===== src/rtl/axi_rd_arbiter_pkg.sv =====
// Shared types and constants for the two-requester AXI read-channel arbiter.
package axi_rd_arbiter_pkg;

  typedef enum logic [1:0] {
    ST_IDLE = 2'd0,
    ST_ADDR = 2'd1,
    ST_DATA = 2'd2
  } state_e;

  localparam logic [2:0] SIZE_4B    = 3'b010;
  localparam logic [1:0] BURST_INCR = 2'b01;

  localparam logic REQ_I = 1'b0;
  localparam logic REQ_D = 1'b1;

  function automatic logic [1:0] onehot2(input logic sel);
    return sel ? 2'b10 : 2'b01;
  endfunction

endpackage


===== src/rtl/rr_arb2.sv =====
// Combinational 2-way round-robin picker; on a tie the requester that did not win last time goes.
module rr_arb2
  import axi_rd_arbiter_pkg::*;
(
  input  logic [1:0] req,
  input  logic       last,
  output logic       gnt
);

  always_comb begin
    gnt = REQ_I;
    if (req == 2'b11) gnt = ~last;
    else if (req[1])  gnt = REQ_D;
  end

endmodule


===== src/rtl/axi_rd_arbiter.sv =====
// Shares one AXI AR/R channel between the I-cache (requester 0) and D-cache (requester 1),
// one outstanding burst at a time, round-robin between simultaneous requests.
module axi_rd_arbiter
  import axi_rd_arbiter_pkg::*;
#(
  parameter int ADDR_W = 32,
  parameter int DATA_W = 32,
  parameter int ID_W   = 4
) (
  input  logic                clk,
  input  logic                rst,
  input  logic [2*ADDR_W-1:0] req_araddr,
  input  logic [15:0]         req_arlen,
  input  logic [1:0]          req_arvalid,
  output logic [1:0]          req_arready,
  output logic [DATA_W-1:0]   req_rdata,
  output logic [1:0]          req_rvalid,
  output logic                req_rlast,
  input  logic [1:0]          req_rready,
  output logic [ID_W-1:0]     m_arid,
  output logic [ADDR_W-1:0]   m_araddr,
  output logic [7:0]          m_arlen,
  output logic [2:0]          m_arsize,
  output logic [1:0]          m_arburst,
  output logic                m_arvalid,
  input  logic                m_arready,
  input  logic [ID_W-1:0]     m_rid,
  input  logic [DATA_W-1:0]   m_rdata,
  input  logic                m_rlast,
  input  logic                m_rvalid,
  output logic                m_rready,
  output logic                err
);

  state_e            state, state_nxt;
  logic              gnt, last_gnt, arb_gnt;
  logic [ADDR_W-1:0] addr_r, sel_addr;
  logic [7:0]        len_r, sel_len, beat_cnt;
  logic              beat, err_set;

  rr_arb2 u_arb (
    .req  (req_arvalid),
    .last (last_gnt),
    .gnt  (arb_gnt)
  );

  assign sel_addr = arb_gnt ? req_araddr[2*ADDR_W-1:ADDR_W] : req_araddr[ADDR_W-1:0];
  assign sel_len  = arb_gnt ? req_arlen[15:8] : req_arlen[7:0];

  assign beat = m_rvalid & m_rready;

  // Beats are still forwarded on error; the FSM always follows m_rlast.
  assign err_set = (m_rvalid && state != ST_DATA) ||
                   (beat && ((m_rid != ID_W'(gnt)) || (m_rlast && beat_cnt != len_r)));

  always_ff @(posedge clk) begin
    if (rst) begin
      state    <= ST_IDLE;
      gnt      <= REQ_I;
      last_gnt <= REQ_D;
      addr_r   <= '0;
      len_r    <= '0;
      beat_cnt <= '0;
      err      <= 1'b0;
    end else begin
      state <= state_nxt;
      if (err_set) err <= 1'b1;
      case (state)
        ST_IDLE: if (|req_arvalid) begin
          gnt      <= arb_gnt;
          addr_r   <= sel_addr;
          len_r    <= sel_len;
          beat_cnt <= '0;
        end
        ST_DATA: if (beat) begin
          beat_cnt <= beat_cnt + 8'd1;
          if (m_rlast) last_gnt <= gnt;
        end
        default: ;
      endcase
    end
  end

  always_comb begin
    state_nxt   = state;
    m_arvalid   = 1'b0;
    req_arready = 2'b00;
    req_rvalid  = 2'b00;
    req_rlast   = 1'b0;
    m_rready    = 1'b0;
    case (state)
      ST_IDLE: if (|req_arvalid) state_nxt = ST_ADDR;
      ST_ADDR: begin
        m_arvalid = 1'b1;
        if (m_arready) begin
          req_arready = onehot2(gnt);
          state_nxt   = ST_DATA;
        end
      end
      ST_DATA: begin
        m_rready   = gnt ? req_rready[1] : req_rready[0];
        req_rvalid = m_rvalid ? onehot2(gnt) : 2'b00;
        req_rlast  = m_rlast;
        if (m_rvalid && m_rready && m_rlast) state_nxt = ST_IDLE;
      end
      default: state_nxt = ST_IDLE;
    endcase
  end

  assign m_araddr  = addr_r;
  assign m_arlen   = len_r;
  assign m_arid    = ID_W'(gnt);
  assign m_arsize  = SIZE_4B;
  assign m_arburst = BURST_INCR;
  assign req_rdata = m_rdata;

endmodule


===== config.mk =====
export PLATFORM = ihp-sg13g2
export DESIGN_NAME = axi_rd_arbiter
export DESIGN_NICKNAME = d
export VERILOG_FILES = /design/src/rtl/axi_rd_arbiter_pkg.sv /design/src/rtl/rr_arb2.sv /design/src/rtl/axi_rd_arbiter.sv
export SDC_FILE = /design/constraint.sdc
export NUM_CORES = 1
export LEC_CHECK = 0
export ABC_AREA = 1
export BUFFER_PORTS_ARGS = -buffer_cell sg13g2_buf_2
export CAP_MARGIN = 20
export CORE_ASPECT_RATIO = 1.25
export CORE_MARGIN = 20
export CORE_UTILIZATION = 40
export CTS_BUF_LIST = sg13g2_buf_4 sg13g2_buf_8 sg13g2_buf_16
export DETAILED_ROUTE_END_ITERATION = 6
export PLACE_DENSITY = 0.75
export SETUP_SLACK_MARGIN = 0.4
export SLEW_MARGIN = 20
export SYNTH_ARGS = -nofsm -noshare
export SYNTH_HDL_FRONTEND = slang
export SYNTH_SLANG_ARGS = --single-unit

===== constraint.sdc =====
create_clock -name clk -period 1.65 [get_ports clk]
set_clock_uncertainty 0.2 [all_clocks]
set_input_delay 0.33 -clock clk [delete_from_list [all_inputs] [get_ports clk]]
set_output_delay 0.33 -clock clk [all_outputs]
set_load 0.05 [all_outputs]

==> results of run 1 <==
==> layout make-up <==
cell class                 instances  area (sq um)  share of cell area, %
clock buffer                       9           131                   1.67
clock inverter                     3          16.3                  0.209
inverter                          18           114                   1.46
tie                               61           443                   5.67
sequential                        53          2600                   33.3
multi-input combinational        251          2350                   30.1
timing repair buffer             205          2150                   27.6
==> state kept, by name, indices dropped and copies added, names as in the netlist <==
name      flops
m_araddr     32
beat_cnt      8
m_arlen       8
state         2
err           1
gnt           1
last_gnt      1
==> worst max-delay path: stages, from the launching register on <==
cell	delay, ns
dfrbpq_2	0.21
inv_4	0.03
nor2_2	0.07
nand2_2	0.09
buf_1	0.10
buf_1	0.10
buf_1	0.08
buf_1	0.07
buf_1	0.06
buf_1	0.06
buf_1	0.07
buf_1	0.07
a21oi_2	0.07
==> final timing paths <==
path | end | slack [ns] | cells past startpoint
worst min-delay path | err | 0.08 | 2
worst max-delay path | state[1] | 0.24 | 12
worst max register to register | state[1] | 0.24 | 12
worst min register to register | m_araddr[3] | 0.09 | 2
==> cell usage in the layout (no fill, tap or decap), types with 7 or more instances in the layout <==
cell type,netlist,final
buf_1,53,32
buf_2,0,150
buf_4,0,12
buf_8,4,18
dfrbpq_1,53,50
inv_1,16,16
nand2_1,59,17
nand2_2,2,44
nand2b_1,10,10
nand3_1,7,7
nor2_1,61,53
nor2_2,2,10
o21ai_1,81,81
tiehi,1,55
==> per-layer routing <==
| layer | track usage [%] | wire, um | up-vias |
|---|---|---|---|
| Metal5 | 0 | 0 | - |
| Metal4 | 0.190 | 412 | 0 |
| Metal3 | 11.5 | 5710 | 82 |
| Metal2 | 21.0 | 8350 | 1317 |
| Metal1 | - | - | 1610 |
==> kinds of logic (layout without fill, tap and decap cells) <==
family	Yosys count	after routing	synth area share, %
flip-flops	53	53	49.0
AO/OA/AOI/OAI	90	90	15.4
AND/OR/NAND/NOR	154	154	22.4
other	2	61	0.274
XOR/XNOR	7	7	1.92
buffers and inverters	75	235	11.0
==> report_power, final <==
part           switching, mW  total (mW)  internal, mW
Sequential            0.0549        1.93          1.87
Combinational          0.464       0.763         0.299
Clock                  0.282       0.489         0.207
Total                  0.800        3.18          2.38
==> cells in the mapped netlist, types with 2 or more instances <==
library cell	instances
nand2_2	2
o21ai_1	81
inv_1	16
a21oi_1	9
nor2_1	61
xnor2_1	6
buf_1	53
nand2b_1	10
nand2_1	59
nor3_1	8
buf_8	4
nor2b_1	3
dfrbpq_1	53
nand3_1	7
nor2_2	2
==> what timing repair did <==
action,in CTS,in global routing
pin swaps,5,8
setup buffers,19,13
setup endpoints to repair,51,58
gates resized for setup,31,45
==> flow_summary_export.csv, run 1 <==
group,metric,value,unit
route,drc_errors,0,
finish,nets,724,
logic_synthesis,ys_top_cells_by_area,"dfrbpq_1 49%, o21ai_1 14%, nor2_1 8.4%",
clock_tree,clkLatencyLatePin,0.24,ns
timing,holdWs,0.0833,ns
placement,dpl.hpwl,11500,um
timing,worst_slew_pin_slew,0.196,ns
logic_synthesis,yosysWarnings,1,
setup_path,crit_start,"state[0]",
setup_path,r2r-start,"state[0]",
route,vias_per_cell,5.02,
die,initial_core_util,41.4,%
pwr,power.density,407,nW/um^2
route,drt_iter0_markers,129,
setup_path,start_kind,"register",
clock_tree,clkSlewWorstSetupHoldPaths,0.05,ns
clock_tree,cts_made_buffers,9,
logic_synthesis,syn_inst,381,
logic_synthesis,yosysUniqueCellTypes,22,
logic_synthesis,yosysSeqAreaShare,49.0,%
pwr,irDropWorstVdd,3860,uV
logic_synthesis,avgSynthCellArea,13.9,sq um
finish,stdcell_count,600,
clock_tree,cts_root_buffer,"buf_4",
route,firstDrtPassIters,4,
setup_path,crit_required,1.56,ns
logic_synthesis,ys_ff_latch,53,
clock_tree,htree_levels,3,
finish,syn2layout_area_growth,47.2,%
placement,placed_area,7010,sq um
die,num_rows,33,
finish,antennaDiodeCount,0,
clock_tree,cts_tree,"built",
placement,post-place-ws,0.133,ns
clock_tree,cts_buffer_depth,2,
setup_path,path_class,"reg2reg",
finish,fin_area,7810,sq um
logic_synthesis,synthFlopType,"dfrbpq_1",
global_route,grt_pass1_vias,3088,
global_route,grt_use_total,7.90,%
timing,setup_viol,0,
pwr,power_leakage,360,nW
die,die_x,143,um
route,wl,14500,um
timing,slew_viol_final,0,
run,maxCapViolations,0,
timing,min_period_over_period,85.8,%
finish,fin_util,60.9,%
status,status,"completed",
timing,worst_slack,0.235,ns
timing,relSlewSlack,92.2,%
global_route,overflow,0,
timing,fmax,707,MHz
die,num_tap_cells,0,
die,core-area,12800,sq um
clock_tree,clock-sinks,53,
placement,port_buffers,141,
timing,fanout_violations,0,
setup_path,cp-end-kind,"register",
route,antenna_left,0,
die,dieArea,24100,sq um
setup_path,critPathArrivalTime,1.33,ns
global_route,grt_pass1_wl,20700,um
route,wl_per_cell,24.1,um
hold_path,hp-class,"in2reg",
die,die_h,169,um
setup_path,critical_path.max_fanout,3,
timing,grt_setup_unrepaired,"yes",
hold_path,hold_start,"rst",
global_route,grt_antenna_before_repair,0,
placement,gp_congestion,0.592,
logic_synthesis,yosysTopAreaCell,"dfrbpq_1",
placement,placed_cells,556,
route,vias,3009,
timing,tns,0,ns
pwr,total_power,3.18,mW
timing,post-route-min-period,1.41,ns
finish,fillers,714,
die,io_pins,214,
timing,hold_violations,0,
global_route,grt_max_degree,9,
finish,drive_gt1_share,42.3,%
logic_synthesis,synth.top_cell.area_share,49.0,%
logic_synthesis,syn_area,5300,sq um
clock_tree,hold_buffers,0,
No activity file was read; power rests on OpenSTA's default activity.
==> inputs of run 2 (changes only) <==
==> constraint.sdc (replaced) <==
create_clock -name clk -period 1.5 [get_ports clk]
set_clock_uncertainty 0.2 [all_clocks]
set_input_delay 0.3 -clock clk [delete_from_list [all_inputs] [get_ports clk]]
set_output_delay 0.3 -clock clk [all_outputs]
set_load 0.05 [all_outputs]
==> run 2 against run 1 <==
  * Worst hold slack got worse by 0.028 ns
  * Largest cell class is now buffers
  * Clock-buffer cell count is the same
  * Maximum frequency increased by 5.4%
  * Critical path type unchanged
  * Critical endpoint unchanged
  * Largest power group unchanged
  * Non-clock buffer count grew 3
==> flow_summary_export.csv, run 2 (synthesis results as in run 1) <==
group,metric,value,unit
timing,slew_viol_final,0,
timing,relSlewSlack,90.9,%
clock_tree,clkSlewWorstSetupHoldPaths,0.05,ns
finish,final_common_cell,"buf_2",
setup_path,max_stage_delay,0.20,ns
route,vias,3053,
clock_tree,cts_root_buffer,"buf_4",
clock_tree,clkLatencyLatePin,0.24,ns
finish,nets,727,
die,num_rows,33,
placement,port_buffers,141,
route,drt_iter0_markers,117,
clock_tree,cts_made_buffers,9,
global_route,grt_antenna_before_repair,0,
timing,grt_setup_unrepaired,"yes",
route,antenna_left,0,
finish,syn2layout_area_growth,63.3,%
die,core-area,12800,sq um
timing,tns,0,ns
finish,register_area,2660,sq um
finish,antennaDiodeCount,0,
global_route,use_metal3,12.0,%
global_route,busiest_layer,"Metal2",
route,wl,14900,um
pwr,p_int,2.83,mW
clock_tree,clock-sinks,53,
global_route,overflow,0,
setup_path,start_kind,"register",
setup_path,slowest_stage,"dfrbpq_1",
finish,largest_register_ffs,32,
setup_path,path_class,"reg2reg",
pwr,p_comb_share,27.8,%
setup_path,cp_common_cell,"buf_1",
finish,fillers,612,
route,drc_errors,0,
pwr,power.density,431,nW/um^2
pwr,irDropWorstVdd,4090,uV
die,die_x,143,um
clock_tree,hold_buffers,0,
die,dieArea,24100,sq um
clock_tree,cts_buffer_depth,2,
pwr,sw_frac_of_total,24.2,%
timing,min_period_over_period,89.5,%
placement,placed_area,7100,sq um
route,vias_per_cell,5.06,
finish,fin_area,8660,sq um
timing,hold_violations,0,
global_route,metal2_usage,21.7,%
die,die_h,169,um
clock_tree,cts_tree,"built",
setup_path,crit_required,1.41,ns
timing,fmax,745,MHz
pwr,switchingPower,0.903,mW
clock_tree,htree_levels,3,
placement,placed_cells,558,
die,initial_core_util,41.4,%
run,maxCapViolations,0,
global_route,metal4_usage,0.0760,%
global_route,grt_pass1_wl,21600,um
placement,dpl.hpwl,11300,um
timing,fanout_violations,0,
die,num_tap_cells,0,
finish,drive_gt1_share,45.6,%
die,io_pins,214,
pwr,power_leakage,351,nW
finish,stdcell_count,603,
route,wl_per_cell,24.6,um
global_route,grt_use_total,8.17,%
timing,post-route-min-period,1.34,ns
pwr,clkPwrFrac,14.2,%
finish,layout_common_cells,"104 x buf_2, 81 x o21ai_1, 61 x buf_8, 55 x tiehi, 52 x nor2_1",
timing,worst_slew_pin_slew,0.228,ns
finish,fin_util,67.6,%
global_route,grt_pass1_vias,3156,
setup_path,critical_path.max_fanout,3,
status,status,"completed",
global_route,grt_max_degree,9,
route,firstDrtPassIters,4,
timing,setup_viol,0,
pwr,sequentialPowerShare,58.0,%
setup_path,cp-end-kind,"register",
setup_path,crit_chain,"inv_2 > nor2_2 > nand2_2 > buf_1 > buf_1 > buf_2 > buf_1 > buf_1 > buf_1 > buf_1 > buf_2 > a21oi_2",
finish,multi_input_area,2320,sq um
setup_path,critPathArrivalTime,1.25,ns
hold_path,hp-class,"in2reg",
placement,gp_congestion,0.578,
[run 2: cell types whose count changed in the layout (fill, tap and decap cells not counted), sizes merged]
cell and change:
buf +3
[run 2: path summary, 6_finish.rpt]
kind	end	slack, ns	startpoint	cells past startpoint
worst max-delay path	state[1]	0.16	state[0]	12
worst min-delay path	state[1]	0.06	rst	2
worst max register to register	state[1]	0.16	state[0]	12
worst min register to register	m_araddr[0]	0.10	m_araddr[0]	2
[run 2: power groups by stage]
stage	combinational [mW]	sequential [mW]	clock (mW)
global placement	0.729	2.14	0
CTS	0.925	2.13	0.553
floorplan	0.358	2.32	0
global route	1.09	2.17	0.598
detailed placement	0.737	2.14	0
finish	1.04	2.16	0.529
[run 2: final cells by class]
class | count | share of cell area [%]
inverter | 18 | 1.53
sequential | 53 | 30.7
clock buffer | 9 | 1.51
tie | 61 | 5.11
multi-input combinational | 251 | 26.7
clock inverter | 3 | 0.189
timing repair buffer | 208 | 34.2
[run 2: through the flow]
step | hold slack [ns] | setup slack, ns | total power, mW
after floorplan | 0.0942 | 0.211 | 2.68
after global placement | 0.0771 | 0.135 | 2.87
after detailed placement | 0.0836 | 0.106 | 2.88
after CTS | 0.0330 | 0.186 | 3.61
after global routing | 0.0310 | 0.0837 | 3.86
final | 0.0551 | 0.158 | 3.73
[run 2: critical path, delay by kind of cell (launching register included)]
| kind | cells | cell delay (ns) |
|---|---|---|
| buf+inv | 9 | 0.58 |
| compound gates | 1 | 0.06 |
| simple gates | 2 | 0.16 |
| flops | 1 | 0.20 |
[run 2: routing by layer]
layer	share of wire, %	vias up	wire length [um]
Metal5	0.0067	-	1
Metal4	2.0	2	293
Metal3	39	76	5780
Metal2	59	1359	8780
Metal1	-	1616	-
[run 2: repair_timing]
| item | 4_1_cts | 5_1_grt |
|---|---|---|
| gates resized for setup | 104 | 79 |
| pin swaps | 10 | 9 |
| endpoints found under the setup margin | 89 | 98 |
| setup buffers | 25 | 8 |
==> inputs of run 3 (changes only) <==
--- a/config.mk
+++ b/config.mk
@@ -8,7 +8,7 @@
 export ABC_AREA = 1
 export BUFFER_PORTS_ARGS = -buffer_cell sg13g2_buf_2
 export CAP_MARGIN = 20
-export CORE_ASPECT_RATIO = 1.25
+export CORE_ASPECT_RATIO = 0.75
 export CORE_MARGIN = 20
 export CORE_UTILIZATION = 40
 export CTS_BUF_LIST = sg13g2_buf_4 sg13g2_buf_8 sg13g2_buf_16
==> run 3 against run 2 <==
  * Register-to-register slack about the same
  * Critical path depth down 2
  * Global-route usage is 0.11 points higher
  * Final area up 1.2%
  * Non-clock buffer count is 7 higher
==> flow_summary_export.csv, run 3 (synthesis results as in run 1) <==
group,metric,value,unit
setup_path,crit_chain,"inv_4 > nand2_2 > buf_1 > buf_1 > nor2_2 > nand2_2 > nand2_2 > buf_1 > a21oi_1 > nor3_2",
finish,fillers,614,
die,die_h,140,um
timing,hold_violations,0,
global_route,metal2_usage,20.4,%
placement,port_buffers,141,
placement,gp_congestion,0.615,
setup_path,start_kind,"register",
pwr,power_leakage,320,nW
clock_tree,cts_made_buffers,9,
setup_path,path_class,"reg2reg",
die,io_pins,214,
clock_tree,cts_tree,"built",
setup_path,path_buf_inv,4,
setup_path,cp-end-kind,"register",
global_route,grt_use_total,8.28,%
hold_path,hp-class,"in2reg",
timing,post-route-min-period,1.36,ns
placement,dpl.hpwl,11700,um
setup_path,reg2reg_depth,10,
hold_path,hold_start,"rst",
finish,largest_register_ffs,32,
setup_path,rr_endpoint,"beat_cnt[4]",
route,vias,3174,
finish,fin_util,70.0,%
finish,layout_common_cells,"103 x buf_2, 81 x o21ai_1, 63 x buf_8, 55 x tiehi, 50 x nor2_1",
global_route,use_metal3,13.5,%
timing,relSlewSlack,92.6,%
setup_path,max_stage_delay,0.21,ns
clock_tree,htree_levels,3,
die,die_x,173,um
clock_tree,clkLatencyLatePin,0.24,ns
finish,final_common_cell,"buf_2",
hold_path,holdPathEnd,"err",
setup_path,rrSetupSlack,0.14,ns
global_route,grt_antenna_before_repair,0,
die,initial_core_util,42.3,%
finish,register_area,2670,sq um
setup_path,crit_required,1.41,ns
setup_path,r2r-start,"state[0]",
die,num_rows,25,
timing,setup_viol,0,
timing,tns,0,ns
global_route,busiest_layer,"Metal2",
setup_path,critPathArrivalTime,1.26,ns
global_route,grt_pass1_vias,3231,
clock_tree,cts_buffer_depth,2,
setup_path,slowest_stage,"dfrbpq_2",
clock_tree,cts_root_buffer,"buf_4",
route,firstDrtPassIters,4,
route,antenna_left,0,
global_route,overflow,0,
timing,slew_viol_final,0,
route,vias_per_cell,5.17,
global_route,metal4_usage,0.0759,%
global_route,grt_max_degree,9,
route,drt_iter0_markers,128,
clock_tree,clkSlewWorstSetupHoldPaths,0.05,ns
finish,nets,734,
global_route,grt_pass1_wl,22500,um
route,wl,15700,um
route,wl_per_cell,25.6,um
die,num_tap_cells,0,
setup_path,cpLargestDelayFamily,"simple AND/OR/NAND/NOR gates",
run,maxCapViolations,0,
timing,min_period_over_period,90.4,%
pwr,power.density,433,nW/um^2
finish,multi_input_area,2320,sq um
finish,antennaDiodeCount,0,
timing,fanout_violations,0,
pwr,irDropWorstVdd,12500,uV
hold_path,holdPathStages,2,
route,drc_errors,0,
die,core-area,12500,sq um
finish,syn2layout_area_growth,65.3,%
status,status,"completed",
finish,drive_gt1_share,46.4,%
setup_path,critical_path.max_fanout,7,
timing,worst_slew_pin_slew,0.186,ns
die,dieArea,24200,sq um
timing,grt_setup_unrepaired,"yes",
clock_tree,clock-sinks,53,
timing,fmax,737,MHz
[run 3: cell count changes in the layout (fill, tap and decap cells not counted), moves of 2 or more]
cell      before  now
buf_8         61   63
buf_1         36   40
inv_4          0    2
a21oi_1        4    6
buf_4          9   12
nor2_1        52   50
nor2_2        11   13
dfrbpq_1      19   14
a21oi_2        5    3
inv_2          5    3
inv_1         14   18
dfrbpq_2      34   39
[run 3: area by class of cell]
cell class	instances	area share [%]
repair buffers	215	34.5
clock inverters	7	0.435
inverters	18	1.59
clock buffers	9	1.49
multi-input cells	251	26.4
flip-flops and latches	53	30.4
tie cells	61	5.05
[run 3: timing repair]
action / 4_1_cts / 5_1_grt
setup endpoints to repair: 94 / 101
pin swaps: 22 / 16
hold endpoints to repair: 0 / 0
gates resized for setup: 140 / 66
setup buffers: 22 / 16
hold buffers: 0 / 0
[run 3: per-layer routing]
| layer | vias to the layer above | wire, um |
|---|---|---|
| Metal3 | 88 | 6880 |
| Metal1 | 1637 | - |
| Metal2 | 1447 | 8390 |
| Metal5 | - | 7 |
| Metal4 | 2 | 419 |
[run 3: worst max-delay path by stage]
stage | from | end | slack, ns | cells past startpoint
final | state[0] | beat_cnt[4] | 0.14 | 10
after global routing | state[0] | req_arready[1] | 0.09 | 5
after CTS | state[0] | req_rvalid[0] | 0.16 | 4
after detailed placement | req_arvalid[0] | m_araddr[7] | 0.07 | 8
after global placement | req_arvalid[0] | m_araddr[6] | 0.09 | 8
after floorplan | req_arvalid[0] | beat_cnt[3] | 0.21 | 6
[run 3: metrics by stage]
step                hold slack (ns)  setup slack, ns  std cells  area [sq um]  power [mW]
finish                       0.0332            0.144        614          8760        3.80
global placement             0.0765           0.0869        560          7050        2.85
CTS                          0.0283            0.163        598          8290        3.67
detailed placement           0.0840           0.0694        560          7050        2.87
floorplan                    0.0942            0.211        440          5880        2.68
global route                 0.0204           0.0906        614          8760        3.92
[run 3: power by group]
part / internal, mW / switching (mW) / total, mW
logic: 0.530 / 0.533 / 1.06
clock network: 0.236 / 0.331 / 0.567
registers: 2.09 / 0.0803 / 2.17
total: 2.85 / 0.944 / 3.80
